### src/rtl/instruction_decode_pipe_pkg.sv
// instruction_decode_pipe_pkg: opcodes, decoded_op layout and decode bundle.
// Shared by the decode stage and its field decoder.
package instruction_decode_pipe_pkg;

  localparam logic [6:0] OPC_LUI      = 7'b0110111;
  localparam logic [6:0] OPC_AUIPC    = 7'b0010111;
  localparam logic [6:0] OPC_JAL      = 7'b1101111;
  localparam logic [6:0] OPC_JALR     = 7'b1100111;
  localparam logic [6:0] OPC_BRANCH   = 7'b1100011;
  localparam logic [6:0] OPC_LOAD     = 7'b0000011;
  localparam logic [6:0] OPC_STORE    = 7'b0100011;
  localparam logic [6:0] OPC_OP_IMM   = 7'b0010011;
  localparam logic [6:0] OPC_OP       = 7'b0110011;
  localparam logic [6:0] OPC_MISC_MEM = 7'b0001111;
  localparam logic [6:0] OPC_SYSTEM   = 7'b1110011;

  localparam int USE_RS1_BIT     = 0;
  localparam int USE_RS2_BIT     = 1;
  localparam int USE_RD_BIT_L    = 2;
  localparam int USE_RD_BIT_M    = 3;
  localparam int FUNCT3_BIT_L    = 4;
  localparam int FUNCT3_BIT_M    = 6;
  localparam int JUMP_EN_BIT     = 7;
  localparam int DATA_MEM_WE_BIT = 8;
  localparam int OPLEN           = 9;

  localparam logic [1:0] USE_ALU    = 2'd0;
  localparam logic [1:0] USE_COMP   = 2'd1;
  localparam logic [1:0] USE_MEMORY = 2'd2;
  localparam logic [1:0] USE_PC     = 2'd3;

  localparam logic [2:0] FUNCT3_JUMP = 3'b010;

  typedef struct packed {
    logic [3:0]       funct_alu;
    logic [4:0]       rdsel;
    logic [OPLEN-1:0] op;
    logic             illegal;
  } dec_t;

endpackage

### src/rtl/instruction_decode_pipe_decode_fields.sv
// instruction_decode_pipe_decode_fields: combinational RV32I/RV64I field decode.
// DECODE_ILLEGAL_TRAP_EN marks unknown opcodes illegal and squashes side effects.
module instruction_decode_pipe_decode_fields
  import instruction_decode_pipe_pkg::*;
#(
  parameter int XLEN = 32
) (
  input  logic [31:0]     inst,
  output logic [XLEN-1:0] imm,
  output logic [4:0]      rs1sel,
  output logic [4:0]      rs2sel,
  output dec_t            dec
);

  logic [6:0]  opc;
  logic [2:0]  f3;
  logic [2:0]  f3_eff;
  logic [31:0] imm32;
  logic        is_lui, is_auipc, is_jal, is_jalr;
  logic        is_br, is_ld, is_st, is_opi;
  logic        is_op, is_fence, is_sys;
  logic        shamt, slt, f7b5;

  assign opc      = inst[6:0];
  assign f3       = inst[14:12];
  assign is_lui   = opc == OPC_LUI;
  assign is_auipc = opc == OPC_AUIPC;
  assign is_jal   = opc == OPC_JAL;
  assign is_jalr  = opc == OPC_JALR;
  assign is_br    = opc == OPC_BRANCH;
  assign is_ld    = opc == OPC_LOAD;
  assign is_st    = opc == OPC_STORE;
  assign is_opi   = opc == OPC_OP_IMM;
  assign is_op    = opc == OPC_OP;
  assign is_fence = opc == OPC_MISC_MEM;
  assign is_sys   = opc == OPC_SYSTEM;

  assign shamt  = is_opi && (f3 == 3'b001 || f3 == 3'b101);
  assign slt    = is_opi && (f3 == 3'b010 || f3 == 3'b011);
  assign f7b5   = (is_op || shamt) && inst[30];
  assign f3_eff = (is_jal || is_jalr) ? FUNCT3_JUMP : f3;
  assign rs1sel = is_lui ? 5'd0 : inst[19:15];
  assign rs2sel = inst[24:20];
  assign imm    = XLEN'(signed'(imm32));

  // immediate format select
  always_comb begin
    imm32 = '0;
    unique case (1'b1)
      is_lui, is_auipc:
        imm32 = {inst[31:12], 12'b0};
      is_jal:
        imm32 = {{12{inst[31]}}, inst[19:12],
                 inst[20], inst[30:21], 1'b0};
      is_jalr, is_ld, is_opi, is_fence, is_sys:
        imm32 = {{20{inst[31]}}, inst[31:20]};
      is_br:
        imm32 = {{20{inst[31]}}, inst[7],
                 inst[30:25], inst[11:8], 1'b0};
      is_st:
        imm32 = {{20{inst[31]}}, inst[31:25], inst[11:7]};
      default:
        imm32 = '0;
    endcase
  end

`ifdef DECODE_ILLEGAL_TRAP_EN
  logic legal;
  assign legal = is_lui | is_auipc | is_jal | is_jalr
               | is_br | is_ld | is_st | is_opi
               | is_op | is_fence | is_sys;
`endif

  // control bundle: operand use, writeback source, side effects
  always_comb begin
    dec = '0;
    dec.op[USE_RS1_BIT] = is_jalr | is_br | is_ld
                        | is_st | is_opi | is_op;
    dec.op[USE_RS2_BIT] = is_br | is_st | is_op;
    dec.op[FUNCT3_BIT_M:FUNCT3_BIT_L] = f3_eff;
    dec.op[JUMP_EN_BIT] = is_jal | is_jalr | is_br;
    dec.op[DATA_MEM_WE_BIT] = is_st;
    unique case (1'b1)
      is_jal, is_jalr: dec.op[USE_RD_BIT_M:USE_RD_BIT_L] = USE_PC;
      is_ld:           dec.op[USE_RD_BIT_M:USE_RD_BIT_L] = USE_MEMORY;
      slt:             dec.op[USE_RD_BIT_M:USE_RD_BIT_L] = USE_COMP;
      default:         dec.op[USE_RD_BIT_M:USE_RD_BIT_L] = USE_ALU;
    endcase
    dec.funct_alu = (is_br || is_auipc) ? 4'd0 : {f7b5, f3_eff};
    dec.rdsel = (is_st || is_br) ? 5'd0 : inst[11:7];
`ifdef DECODE_ILLEGAL_TRAP_EN
    dec.illegal = !legal;
    if (!legal) begin
      dec.rdsel = 5'd0;
      dec.op[JUMP_EN_BIT] = 1'b0;
      dec.op[DATA_MEM_WE_BIT] = 1'b0;
    end
`else
    dec.illegal = 1'b0;
`endif
  end

endmodule

### src/rtl/instruction_decode_pipe.sv
// instruction_decode_pipe: elastic decode stage with skid buffer and load-use interlock.
// DECODE_ILLEGAL_TRAP_EN enables illegal-opcode flagging on the head entry.
module instruction_decode_pipe
  import instruction_decode_pipe_pkg::*;
#(
  parameter int XLEN       = 32,
  parameter int SKID_DEPTH = 2
) (
  input  logic             clk,
  input  logic             rst_n,
  input  logic [31:0]      inst,
  input  logic             inst_valid,
  output logic             inst_ready,
  input  logic [XLEN-1:0]  curr_pc_fd,
  input  logic [XLEN-1:0]  next_pc_fd,
  output logic [4:0]       rs1sel,
  output logic [4:0]       rs2sel,
  input  logic [XLEN-1:0]  rs1data_rd,
  input  logic [XLEN-1:0]  rs2data_rd,
  input  logic             ld_done,
  input  logic             flush,
  output logic             out_valid,
  input  logic             out_ready,
  output logic [XLEN-1:0]  imm,
  output logic [XLEN-1:0]  rs1data_de,
  output logic [XLEN-1:0]  rs2data_de,
  output logic [XLEN-1:0]  curr_pc_de,
  output logic [XLEN-1:0]  next_pc_de,
  output logic [3:0]       funct_alu,
  output logic [4:0]       rdsel_de,
  output logic [OPLEN-1:0] decoded_op_de,
  output logic             stall_decode,
  output logic             illegal_inst
);

  typedef struct packed {
    dec_t            dec;
    logic [XLEN-1:0] imm;
    logic [XLEN-1:0] rs1;
    logic [XLEN-1:0] rs2;
    logic [XLEN-1:0] pc;
    logic [XLEN-1:0] npc;
  } id_ex_t;

  localparam logic [1:0] DEPTH = 2'(SKID_DEPTH);

  dec_t            dec;
  logic [XLEN-1:0] dec_imm;
  id_ex_t          entry;
  id_ex_t          head;
  id_ex_t          mem [SKID_DEPTH];
  logic [1:0]      count;
  logic            wr_ptr, rd_ptr;
  logic            full, push, pop, is_ld;
  logic            hit1, hit2;
  logic            ld_pending;
  logic [4:0]      ld_rd;

  function automatic logic nxt(input logic p);
    return (SKID_DEPTH == 1) ? 1'b0 : ~p;
  endfunction

  instruction_decode_pipe_decode_fields #(
    .XLEN(XLEN)
  ) u_fields (
    .inst  (inst),
    .imm   (dec_imm),
    .rs1sel(rs1sel),
    .rs2sel(rs2sel),
    .dec   (dec)
  );

  assign entry = '{dec: dec, imm: dec_imm,
                   rs1: rs1data_rd, rs2: rs2data_rd,
                   pc: curr_pc_fd, npc: next_pc_fd};

  assign is_ld = dec.op[USE_RD_BIT_M:USE_RD_BIT_L] == USE_MEMORY;
  assign hit1  = dec.op[USE_RS1_BIT] && rs1sel != 5'd0
              && rs1sel == ld_rd;
  assign hit2  = dec.op[USE_RS2_BIT] && rs2sel != 5'd0
              && rs2sel == ld_rd;

  assign stall_decode = inst_valid && ld_pending && (hit1 || hit2);
  assign full         = count == DEPTH;
  assign inst_ready   = !full && !stall_decode && !flush;
  assign push         = inst_valid && inst_ready;
  assign out_valid    = count != 2'd0;
  assign pop          = out_valid && out_ready;

  // skid buffer: write at tail, present head, flush empties
  always_ff @(posedge clk or negedge rst_n) begin
    if (!rst_n) begin
      count  <= 2'd0;
      wr_ptr <= 1'b0;
      rd_ptr <= 1'b0;
      for (int i = 0; i < SKID_DEPTH; i++) mem[i] <= '0;
    end else if (flush) begin
      count  <= 2'd0;
      wr_ptr <= 1'b0;
      rd_ptr <= 1'b0;
    end else begin
      if (push) begin
        mem[wr_ptr] <= entry;
        wr_ptr      <= nxt(wr_ptr);
      end
      if (pop) rd_ptr <= nxt(rd_ptr);
      count <= count + {1'b0, push} - {1'b0, pop};
    end
  end

  // load-use tracking; survives flush since the load is already issued
  always_ff @(posedge clk or negedge rst_n) begin
    if (!rst_n) begin
      ld_pending <= 1'b0;
      ld_rd      <= 5'd0;
    end else if (push && is_ld && dec.rdsel != 5'd0) begin
      ld_pending <= 1'b1;
      ld_rd      <= dec.rdsel;
    end else if (ld_done) begin
      ld_pending <= 1'b0;
    end
  end

  assign head          = mem[rd_ptr];
  assign imm           = head.imm;
  assign rs1data_de    = head.rs1;
  assign rs2data_de    = head.rs2;
  assign curr_pc_de    = head.pc;
  assign next_pc_de    = head.npc;
  assign funct_alu     = head.dec.funct_alu;
  assign rdsel_de      = head.dec.rdsel;
  assign decoded_op_de = head.dec.op;
  assign illegal_inst  = out_valid && head.dec.illegal;

endmodule

### config.mk
export PLATFORM = asap7
export DESIGN_NAME = instruction_decode_pipe
export DESIGN_NICKNAME = d
export VERILOG_FILES = /design/src/rtl/instruction_decode_pipe_pkg.sv /design/src/rtl/instruction_decode_pipe_decode_fields.sv /design/src/rtl/instruction_decode_pipe.sv
export SDC_FILE = /design/constraint.sdc
export NUM_CORES = 1
export LEC_CHECK = 0
export ABC_AREA = 1
export BUFFER_PORTS_ARGS = -buffer_cell BUFx4_ASAP7_75t_R
export CORE_ASPECT_RATIO = 1.75
export CORE_MARGIN = 1.5
export CORE_UTILIZATION = 59
export CORNER = BC
export CTS_BUF_LIST = BUFx2_ASAP7_75t_R
export CTS_CLUSTER_SIZE = 24
export DETAILED_ROUTE_END_ITERATION = 7
export PLACE_DENSITY_LB_ADDON = 0.1
export SLEW_MARGIN = 20
export SYNTH_ARGS = -nofsm -noshare
export SYNTH_HDL_FRONTEND = slang
export SYNTH_SLANG_ARGS = --single-unit
### constraint.sdc
# times in ps, capacitances in fF
create_clock -name clk -period 410 [get_ports clk]
set_clock_uncertainty 15 [all_clocks]
set_input_delay 61.5 -clock clk [delete_from_list [all_inputs] [get_ports clk]]
set_output_delay 61.5 -clock clk [all_outputs]
set_load 2 [all_outputs]
==> results.ini, run 1 <==
[worst_setup_path]
timing.rr.end=mem[354]
path_class=reg2out
path_buf_inv=2
critPathMaxFanout=198
crit_path_start=rd_ptr
cp-end-kind=primary output
arrival_ps=399
timing.rr.start=ld_rd[3]
cp.required_ps=334
crit_slowest_cell=AND2x2
r2r_cells=11
cp-start-kind=flop
cp_top_family=simple AND/OR/NAND/NOR gates
r2r_slack_ps=71
crit_chain=BUFx24 > AND2x2 > AOI21x1 > BUFx4
cp_slowest_stage_delay_ps=68

[drt]
wl_m4_mm=1.03
ant_nets=0
vias_per_cell=6.77
drt-pass1-iter-count=5
wl_per_cell_um=2.19
num_vias=20479
wl_m3_mm=3.24
drt_iter0_drc=548
drt-total-wl_mm=6.62
drcViolationCount=0
wl_m2_mm=2.13

[global_routing]
grt_use_total_pct=12.9
grt_pass1_wl_mm=10.4
grt_pass1_vias=19523
overflow=0
grt_max_degree=199

[power]
irDropWorstVdd_v=0.00739
intPower_mw=3.75
powerDensity_nw_per_um2=16200
sw_frac_of_total_pct=34.7
seqPwrFrac_pct=41.0
pwr-share-comb_pct=46.4
netSwitchingPower_mw=1.99
power.leakage_nw=177
clkPwrFrac_pct=12.6

[flow_run]
maxCapViolCount=0

[floorplanning]
ios=358
start_util_pct=59.8
die_area_um2=613
die_x_um=19.4
num_rows=105
core_area_um2=462
dieHeight_um=31.6

[clocking]
cts_sinks=366
cts_made_buffers=57
ctsResizeCount=0
clk_latency_ps=79
cts.clk_slew.worst_paths_ps=21
clock_tree.root_cell=BUFx2
htreeDepth=2
cts_tree=built
clockBufferDepth=3
cts_hold_buf=284
cts_setup_buffers=0

[final_layout]
final_cell_mix=NOR2x1 (385), BUFx2 (378), DFFASRHQNx1 (366), TIEHIx1 (366), BUFx4 (355)
instances_no_fill=3025
syn2layout_area_growth_pct=28.1
nNetsFinal=2952
insertedDiodeCount=0
layout-drive-gt1-share_pct=46.1
layout_commonest_cell=NOR2x1
fin_area_um2=354

[timing]
finalSetupViolCount=54
min_period_ps=475
rsz0062_at_grt=false
fin_crit_sh_pct=116
finalWorstSetupSlack_ps=-65.3
hold_viol=0
relSlewSlack_pct=-30.9
slew_violations=69
clock.fmax_ghz=2.10
worstMarginPinSlew_ps=419

[worst_hold_path]
worstHoldStart=rs2data_rd[29]
hold_end=mem[272]
hp-class=in2reg
hold_depth=4

[run_status]
status=finished, violations left
failed_checks=max-slew violations, negative setup slack

[place]
placed_cell_area_um2=326
io_buffer_count=356
place_hpwl_mm=4.55
dp_cells=2640
place_ws_ps=29.6
routabilityCongestion=0.562

[synthesis]
ys_seq_area_share_pct=50.2
synth_async_sr_flop_share_pct=100
ys_warn_count=1
synth_flop_cell=DFFASRHQNx1
synthCells=1788
ys_seq_elements=366
synthesis.area_um2=277
synth_cell_types=33
syn_avg_cell_area_um2=0.155

[tightest hold or removal path, delay by kind of cell]
family          cells  cell delay, ps
buf+inv             3              41
compound gates      1              14
[cell families after synthesis]
| family | share of synthesized area, % |
|---|---|
| buffers and inverters | 6.59 |
| AO/OA/AOI/OAI | 22.6 |
| other | 0.0316 |
| flip-flops | 50.2 |
| AND/OR/NAND/NOR | 19.8 |
| XOR/XNOR | 0.754 |
[cells in the mapped netlist, types with 15 or more instances]
cell	count	area, um2
AND3x1	18	1.57
BUFx3	34	2.97
NAND2x1	15	1.31
DFFASRHQNx1	366	139
AO21x2	290	29.6
AND2x2	187	16.4
INVx1	55	2.41
AO21x1	119	10.4
BUFx12f	25	6.56
NOR2x1	385	33.7
BUFx2	54	3.94
AOI21x1	167	19.5
[final cells by class]
class	count	area, um2
Clock inverter	7	0.408
Timing Repair Buffer	702	64.7
Tap cell	210	6.12
Tie cell	367	16.1
Inverter	58	2.78
Sequential cell	366	139
Multi-Input combinational cell	1234	120
Clock buffer	81	5.90
Fill cell	2170	108
[routing by layer]
metal / track usage (%) / vias up / share of wire [%]
M7: 0 / - / 0
M6: 0 / 0 / 0
M5: 2.91 / 0 / 3.3
M4: 4.23 / 200 / 16
M3: 25.9 / 1680 / 49
M2: 30.3 / 11120 / 32
M1: - / 7479 / -
[power groups by stage]
stage / Sequential, mW / Combinational (mW) / Clock (mW)
after global placement: 2.37 / 2.54 / 0
after global routing: 2.38 / 2.76 / 0.777
after CTS: 2.35 / 2.64 / 0.731
final: 2.35 / 2.66 / 0.724
after detailed placement: 2.38 / 2.57 / 0
after floorplan: 2.33 / 1.88 / 0
[state kept, by name, indices dropped and copies added, names as in the netlist]
signal,flops
wr_ptr,1
ld_pending,1
ld_rd,5
rd_ptr,1
mem,356
count,2
[worst max path at each step]
stage / cells after the start / slack (ps) / end
floorplan: 15 / 85 / mem[340]
global placement: 15 / 35 / mem[7]
detailed placement: 15 / 30 / mem[120]
CTS: 7 / 50 / inst_ready
global route: 4 / 3 / rs2data_de[24]
finish: 4 / -65 / rs2data_de[16]
[stage by stage]
step                      power (mW)  util, %  hold WS, ps  TNS, ps
after floorplan                 4.21        -         23.3        0
after global placement          4.91     70.6         24.5        0
after detailed placement        4.95     70.6         25.6        0
after CTS                       5.72     76.4       0.0971        0
after global routing            5.92     76.6        0.941        0
final                           5.74     76.6         8.86    -2003
Note: power is estimated with default switching activity, not from simulation.
==> inputs of run 2 (changes only) <==
--- a/config.mk
+++ b/config.mk
@@ -9,7 +9,7 @@
 export BUFFER_PORTS_ARGS = -buffer_cell BUFx4_ASAP7_75t_R
 export CORE_ASPECT_RATIO = 1.75
 export CORE_MARGIN = 1.5
-export CORE_UTILIZATION = 59
+export CORE_UTILIZATION = 53
 export CORNER = BC
 export CTS_BUF_LIST = BUFx2_ASAP7_75t_R
 export CTS_CLUSTER_SIZE = 24
==> constraint.sdc (replaced) <==
# times in ps, capacitances in fF
create_clock -name clk -period 400 [get_ports clk]
set_clock_uncertainty 15 [all_clocks]
set_input_delay 60 -clock clk [delete_from_list [all_inputs] [get_ports clk]]
set_output_delay 60 -clock clk [all_outputs]
set_load 2 [all_outputs]
==> run 2 against run 1 <==
Net effect: the run ends with negative setup slack unresolved; combinational power is 2% higher; sequential share of layout area is 0.42 points lower; cell area rose by 1.1%; worst hold slack improved by 1.2 ps; non-clock buffer count is 34 higher; critical path depth grew 1; critical path type unchanged.
==> results.ini, run 2 (synthesis gave the netlist of run 1 again) <==
[floorplanning]
die_x_um=20.3  ; +4.7%
ios=358  ; unchanged
core_area_um2=516  ; +12%
dieHeight_um=33.2  ; +5.0%
num_rows=111  ; +5.7%
start_util_pct=53.6  ; -6.3 points
die_area_um2=673  ; +9.9%

[drt]
vias_per_cell=6.63  ; -2.0%
drt-pass1-iter-count=4  ; -1
num_vias=20410  ; -0.34%
ant_nets=0  ; unchanged
drt-total-wl_mm=6.61  ; -0.17%
drcViolationCount=0  ; unchanged
drt_iter0_drc=514  ; -6.2%
wl_per_cell_um=2.15  ; -1.9%

[worst_hold_path]
hold_depth=4  ; unchanged
worstHoldStart=rs1data_rd[31]
hold_end=mem[127]
hp-class=in2reg

[final_layout]
reg_top3=mem: 356 flops, ld_rd: 5 flops, count: 2 flops
instances_no_fill=3077  ; +1.7%
nNetsFinal=2986  ; +1.2%
max_flop_register=mem
layout-drive-gt1-share_pct=46.9  ; +0.75 points
final_cell_mix=BUFx2 (410), NOR2x1 (385), DFFASRHQNx1 (366), TIEHIx1 (366), BUFx4 (355)
insertedDiodeCount=0  ; unchanged
utilization_pct=69.4  ; -7.3 points
syn2layout_area_growth_pct=29.5
largest_reg_flops=356  ; unchanged
layout_commonest_cell=BUFx2

[worst_setup_path]
crit_chain=BUFx10 > BUFx12f > AND2x2 > AOI21x1 > BUFx4
cp.required_ps=325  ; -9 ps
timing.rr.start=ld_rd[3]
r2r_cells=11  ; unchanged
timing.rr.end=mem[32]
critPathMaxFanout=97  ; -51%
cp_slowest_stage_delay_ps=52  ; -16 ps
crit_slowest_cell=DFFASRHQNx1
path_class=reg2out
cp-end-kind=primary output
arrival_ps=327  ; -72 ps
r2r_slack_ps=63  ; -8 ps
cp-start-kind=flop

[timing]
relSlewSlack_pct=46.7  ; +78 points
min_period_ps=402
slew_violations=0  ; -100%
finalWorstSetupSlack_ps=-1.91  ; +63.4 ps
rsz0062_at_grt=false
finalSetupViolCount=2  ; -96%
clock.fmax_ghz=2.49
fin_crit_sh_pct=100
hold_viol=0  ; unchanged
worstMarginPinSlew_ps=171  ; -248 ps

[place]
dp_cells=2657  ; +0.64%
place_ws_ps=19.8  ; -9.77 ps
io_buffer_count=356  ; unchanged
place_hpwl_mm=4.56  ; +0.31%
routabilityCongestion=0.564  ; +0.37%

[flow_run]
maxCapViolCount=0  ; unchanged

[clocking]
cts_tree=built
cts_made_buffers=57  ; unchanged
htreeDepth=2  ; unchanged
clockBufferDepth=3  ; unchanged
cts_setup_buffers=0  ; unchanged
cts_sinks=366  ; unchanged
clock_tree.root_cell=BUFx2
cts.clk_slew.worst_paths_ps=20  ; about the same
clk_latency_ps=77  ; -2 ps

[run_status]
status=finished, violations left
failed_checks=negative setup slack

[global_routing]
overflow=0  ; unchanged
grt_max_degree=142  ; -29%
grt_use_total_pct=11.7  ; -1.2 points
grt_pass1_vias=19344  ; -0.92%
grt_pass1_wl_mm=10.4  ; about the same

[power]
irDropWorstVdd_v=0.00354  ; -52%
powerDensity_nw_per_um2=16400  ; +1.5%
power.leakage_nw=179  ; +1.4%
p_total_mw=5.88  ; +2.6%

==> run 2: changes by cell type in the layout (fill, tap and decap cells not counted) <==
cell | previous run | this run
BUFx12f | 0 | 1
BUFx2 | 378 | 410
INVx3 | 1 | 3
BUFx10 | 0 | 1
BUFx16f | 0 | 1
BUFx3 | 24 | 27
==> run 2: critical path, delay by kind of cell (launching register included) <==
| family | cells | cell delay, ps |
|---|---|---|
| compound gates | 1 | 11 |
| buf+inv | 3 | 92 |
| flops | 1 | 52 |
| simple gates | 1 | 29 |
==> run 2: metal layers <==
| metal | GRT usage [%] | vias up | wire length (um) |
|---|---|---|---|
| M4 | 3.75 | 196 | 843 |
| M5 | 2.71 | 0 | 219 |
| M3 | 23.5 | 1400 | 3210 |
| M2 | 27.3 | 11261 | 2340 |
| M7 | 0 | - | 0 |
| M1 | - | 7553 | - |
| M6 | 0 | 0 | 0 |
==> run 2: metrics by stage <==
| stage | hold slack, ps | setup TNS [ps] | area (um2) |
|---|---|---|---|
| after global placement | 24.5 | 0 | 327 |
| after global routing | -0.309 | 0 | 358 |
| after floorplan | 23.3 | 0 | 293 |
| after detailed placement | 25.2 | 0 | 327 |
| final | 10.1 | -2.57 | 358 |
| after CTS | 1.26 | 0 | 355 |
==> run 2: layout make-up <==
class	instances	area [um2]
Sequential cell	366	139
Timing Repair Buffer	736	67.8
Tie cell	367	16.1
Clock inverter	9	0.554
Tap cell	222	6.47
Fill cell	2716	158
Clock buffer	85	6.20
Inverter	58	2.78
Multi-Input combinational cell	1234	120
==> run 2: power breakdown <==
| group | internal, mW | switching, mW | total (mW) |
|---|---|---|---|
| Combinational | 1.59 | 1.13 | 2.71 |
| Sequential | 1.97 | 0.437 | 2.40 |
| Clock | 0.283 | 0.483 | 0.766 |
==> run 2: how the worst max path moves through the flow <==
stage | from | end | cells after the start | slack, ps
3_5_place_dp | inst[0] | mem[221] | 15 | 20
2_1_floorplan | inst[1] | mem[340] | 15 | 76
6_report | rd_ptr | next_pc_de[16] | 5 | -2
3_3_place_gp | inst[0] | mem[221] | 15 | 23
4_1_cts | rd_ptr | next_pc_de[16] | 5 | 11
5_1_grt | rd_ptr | next_pc_de[16] | 5 | 3
==> run 2: timing repair <==
action,CTS,global route
endpoints found under the hold margin,405,76
resized for setup,0,4
endpoints found under the setup margin,0,30
hold buffers,293,32
==> inputs of run 3 (changes only) <==
--- a/config.mk
+++ b/config.mk
@@ -7,7 +7,6 @@
 export LEC_CHECK = 0
 export ABC_AREA = 1
 export BUFFER_PORTS_ARGS = -buffer_cell BUFx4_ASAP7_75t_R
-export CORE_ASPECT_RATIO = 1.75
 export CORE_MARGIN = 1.5
 export CORE_UTILIZATION = 53
 export CORNER = BC
@@ -15,6 +14,7 @@
 export CTS_CLUSTER_SIZE = 24
 export DETAILED_ROUTE_END_ITERATION = 7
 export PLACE_DENSITY_LB_ADDON = 0.1
+export SKIP_CTS_REPAIR_TIMING = 1
 export SLEW_MARGIN = 20
 export SYNTH_ARGS = -nofsm -noshare
 export SYNTH_HDL_FRONTEND = slang
==> run 3 against run 2 <==
Net effect: the run now ends clean; combinational power is 9.6% higher; via count increased by 6.1%; count of clock-buffer cells in the layout rose by 2; routed wire length grew 5.5%; setup slack improved by 20 ps; power increased by 4.4%.
==> results.ini, run 3 (synthesis gave the netlist of run 1 again) <==
[drt]
drt_iter0_drc=432  ; -16%
wl_m2_mm=2.36  ; +0.98%
wl_m3_mm=3.42  ; +6.5%
ant_nets=0  ; unchanged
drcViolationCount=0  ; unchanged
wl_m4_um=899  ; +6.6%
wl_per_cell_um=2.15  ; +0.14%
drt-total-wl_mm=6.97  ; +5.5%
num_vias=21654  ; +6.1%
vias_per_cell=6.68  ; +0.73%
drt-pass1-iter-count=4  ; unchanged

[final_layout]
reg_top3=mem: 356 flops, ld_rd: 5 flops, count: 2 flops
utilization_pct=71.9  ; +2.5 points
nNetsFinal=3213  ; +7.6%
regArea_um2=139  ; unchanged
layout-drive-gt1-share_pct=50.7  ; +3.8 points
syn2layout_area_growth_pct=34.4
final_cell_mix=BUFx2 (628), NOR2x1 (385), DFFASRHQNx1 (366), TIEHIx1 (366), BUFx4 (355)
multi_input_area_um2=120  ; unchanged
layout_commonest_cell=BUFx2
insertedDiodeCount=0  ; unchanged
largest_reg_flops=356  ; unchanged
fillers=2433  ; -10%
max_flop_register=mem
fin_area_um2=372  ; +3.8%
instances_no_fill=3241  ; +5.3%

[worst_setup_path]
r2r_slack_ps=41  ; -22 ps
cp-start-kind=flop
crit_chain=BUFx3 > AND2x2 > AOI21x1 > BUFx4
timing.rr.start=ld_rd[3]
critPathMaxFanout=69  ; -29%
worst-path-stages=4  ; -1
cp-end-kind=primary output
arrival_ps=307  ; -20 ps
endpoint=decoded_op_de[3]
path_class=reg2out
path_buf_inv=2  ; -1
cp_slowest_stage_delay_ps=56  ; +4 ps
cp.required_ps=325  ; about the same
timing.rr.end=mem[30]
crit_slowest_cell=DFFASRHQNx1
crit_path_start=rd_ptr
cp_top_family=buffers and inverters
r2r_cells=12  ; +1

[clocking]
cts.clk_slew.worst_paths_ps=18  ; -2 ps
cts_sinks=366  ; unchanged
htreeDepth=2  ; unchanged
clock_tree.root_cell=BUFx2
cts_tree=built
clk_latency_ps=82  ; +5 ps
cts_made_buffers=61  ; +7.0%
clockBufferDepth=3  ; unchanged

[global_routing]
grt_max_degree=121  ; -15%
overflow=0  ; unchanged
grt_pass1_vias=17882  ; -7.6%
grt_pass1_wl_mm=9.93  ; -4.3%
grt_use_total_pct=11.4  ; -0.28 points

[run_status]
status=finished clean

[floorplanning]
die_x_um=25.8  ; +28%
core_area_um2=517  ; +0.11%
start_util_pct=53.5  ; -0.059 points
ios=358  ; unchanged
num_rows=84  ; -24%
die_area_um2=668  ; -0.80%
dieHeight_um=25.8  ; -22%

[timing]
fin_crit_sh_pct=95.4  ; -5.1 points
finalWorstSetupSlack_ps=18.4  ; +20.3 ps
rsz0062_at_grt=false
hold_viol=0  ; unchanged
fin_setup_tns_ps=0  ; +2.57 ps
clock.fmax_ghz=2.62  ; +5.3%
finalSetupViolCount=0  ; -2
whs_ps=7.91  ; -2.16 ps
min_period_ps=382  ; -20.3 ps
slew_violations=0  ; unchanged
worstMarginPinSlew_ps=193  ; +22.4 ps
relSlewSlack_pct=39.7  ; -7.0 points

[place]
io_buffer_count=356  ; unchanged
routabilityCongestion=0.568  ; +0.73%
place_ws_ps=14.6  ; -5.21 ps
placed_cell_area_um2=325  ; -0.53%
dp_cells=2610  ; -1.8%
place_hpwl_mm=4.58  ; +0.45%

[worst_hold_path]
hp-class=in2reg
worstHoldStart=ld_done

[power]
p_total_mw=6.14  ; +4.4%
irDropWorstVdd_v=0.00418  ; +18%
power.leakage_nw=188  ; +4.6%
powerDensity_nw_per_um2=16500  ; +0.55%

[flow_run]
maxCapViolCount=0  ; unchanged

==> run 3: area by class of cell <==
type,instances,share of cell area [%]
Multi-Input combinational cell,1234,32.2
Clock inverter,2,0.0314
Tie cell,367,4.32
Tap cell,168,1.32
Timing Repair Buffer,959,22.4
Clock buffer,87,1.71
Sequential cell,366,37.3
Inverter,58,0.749
==> run 3: power by group <==
part	leakage, nW	switching (mW)	total (mW)	internal, mW
Sequential	41.4	0.441	2.41	1.97
Clock	3.85	0.475	0.759	0.284
Combinational	143	1.20	2.97	1.77
Total	188	2.11	6.14	4.03
==> run 3: worst min-delay path by stage <==
stage / end / slack [ps] / cells past startpoint
final: ld_pending / 8 / 5
after global routing: ld_pending / -3 / 5
after CTS: mem[294] / -36 / 1
after detailed placement: ld_pending / 25 / 1
after global placement: ld_pending / 25 / 1
after floorplan: ld_pending / 23 / 1
==> run 3: routing by layer <==
metal  vias to the layer above  GRT usage (%)  part of all wire [%]
M7                           -              0                     0
M6                           0              0                     0
M5                           2           2.94                   4.2
M4                         306           4.41                    13
M3                        1587           21.9                    49
M2                       11761           27.0                    34
M1                        7998              -                     -
==> run 3: tightest hold or removal path, stage by stage <==
cell	delay, ps
BUFx2	10
BUFx4	16
BUFx2	13
OAI21x1	6
BUFx2	13
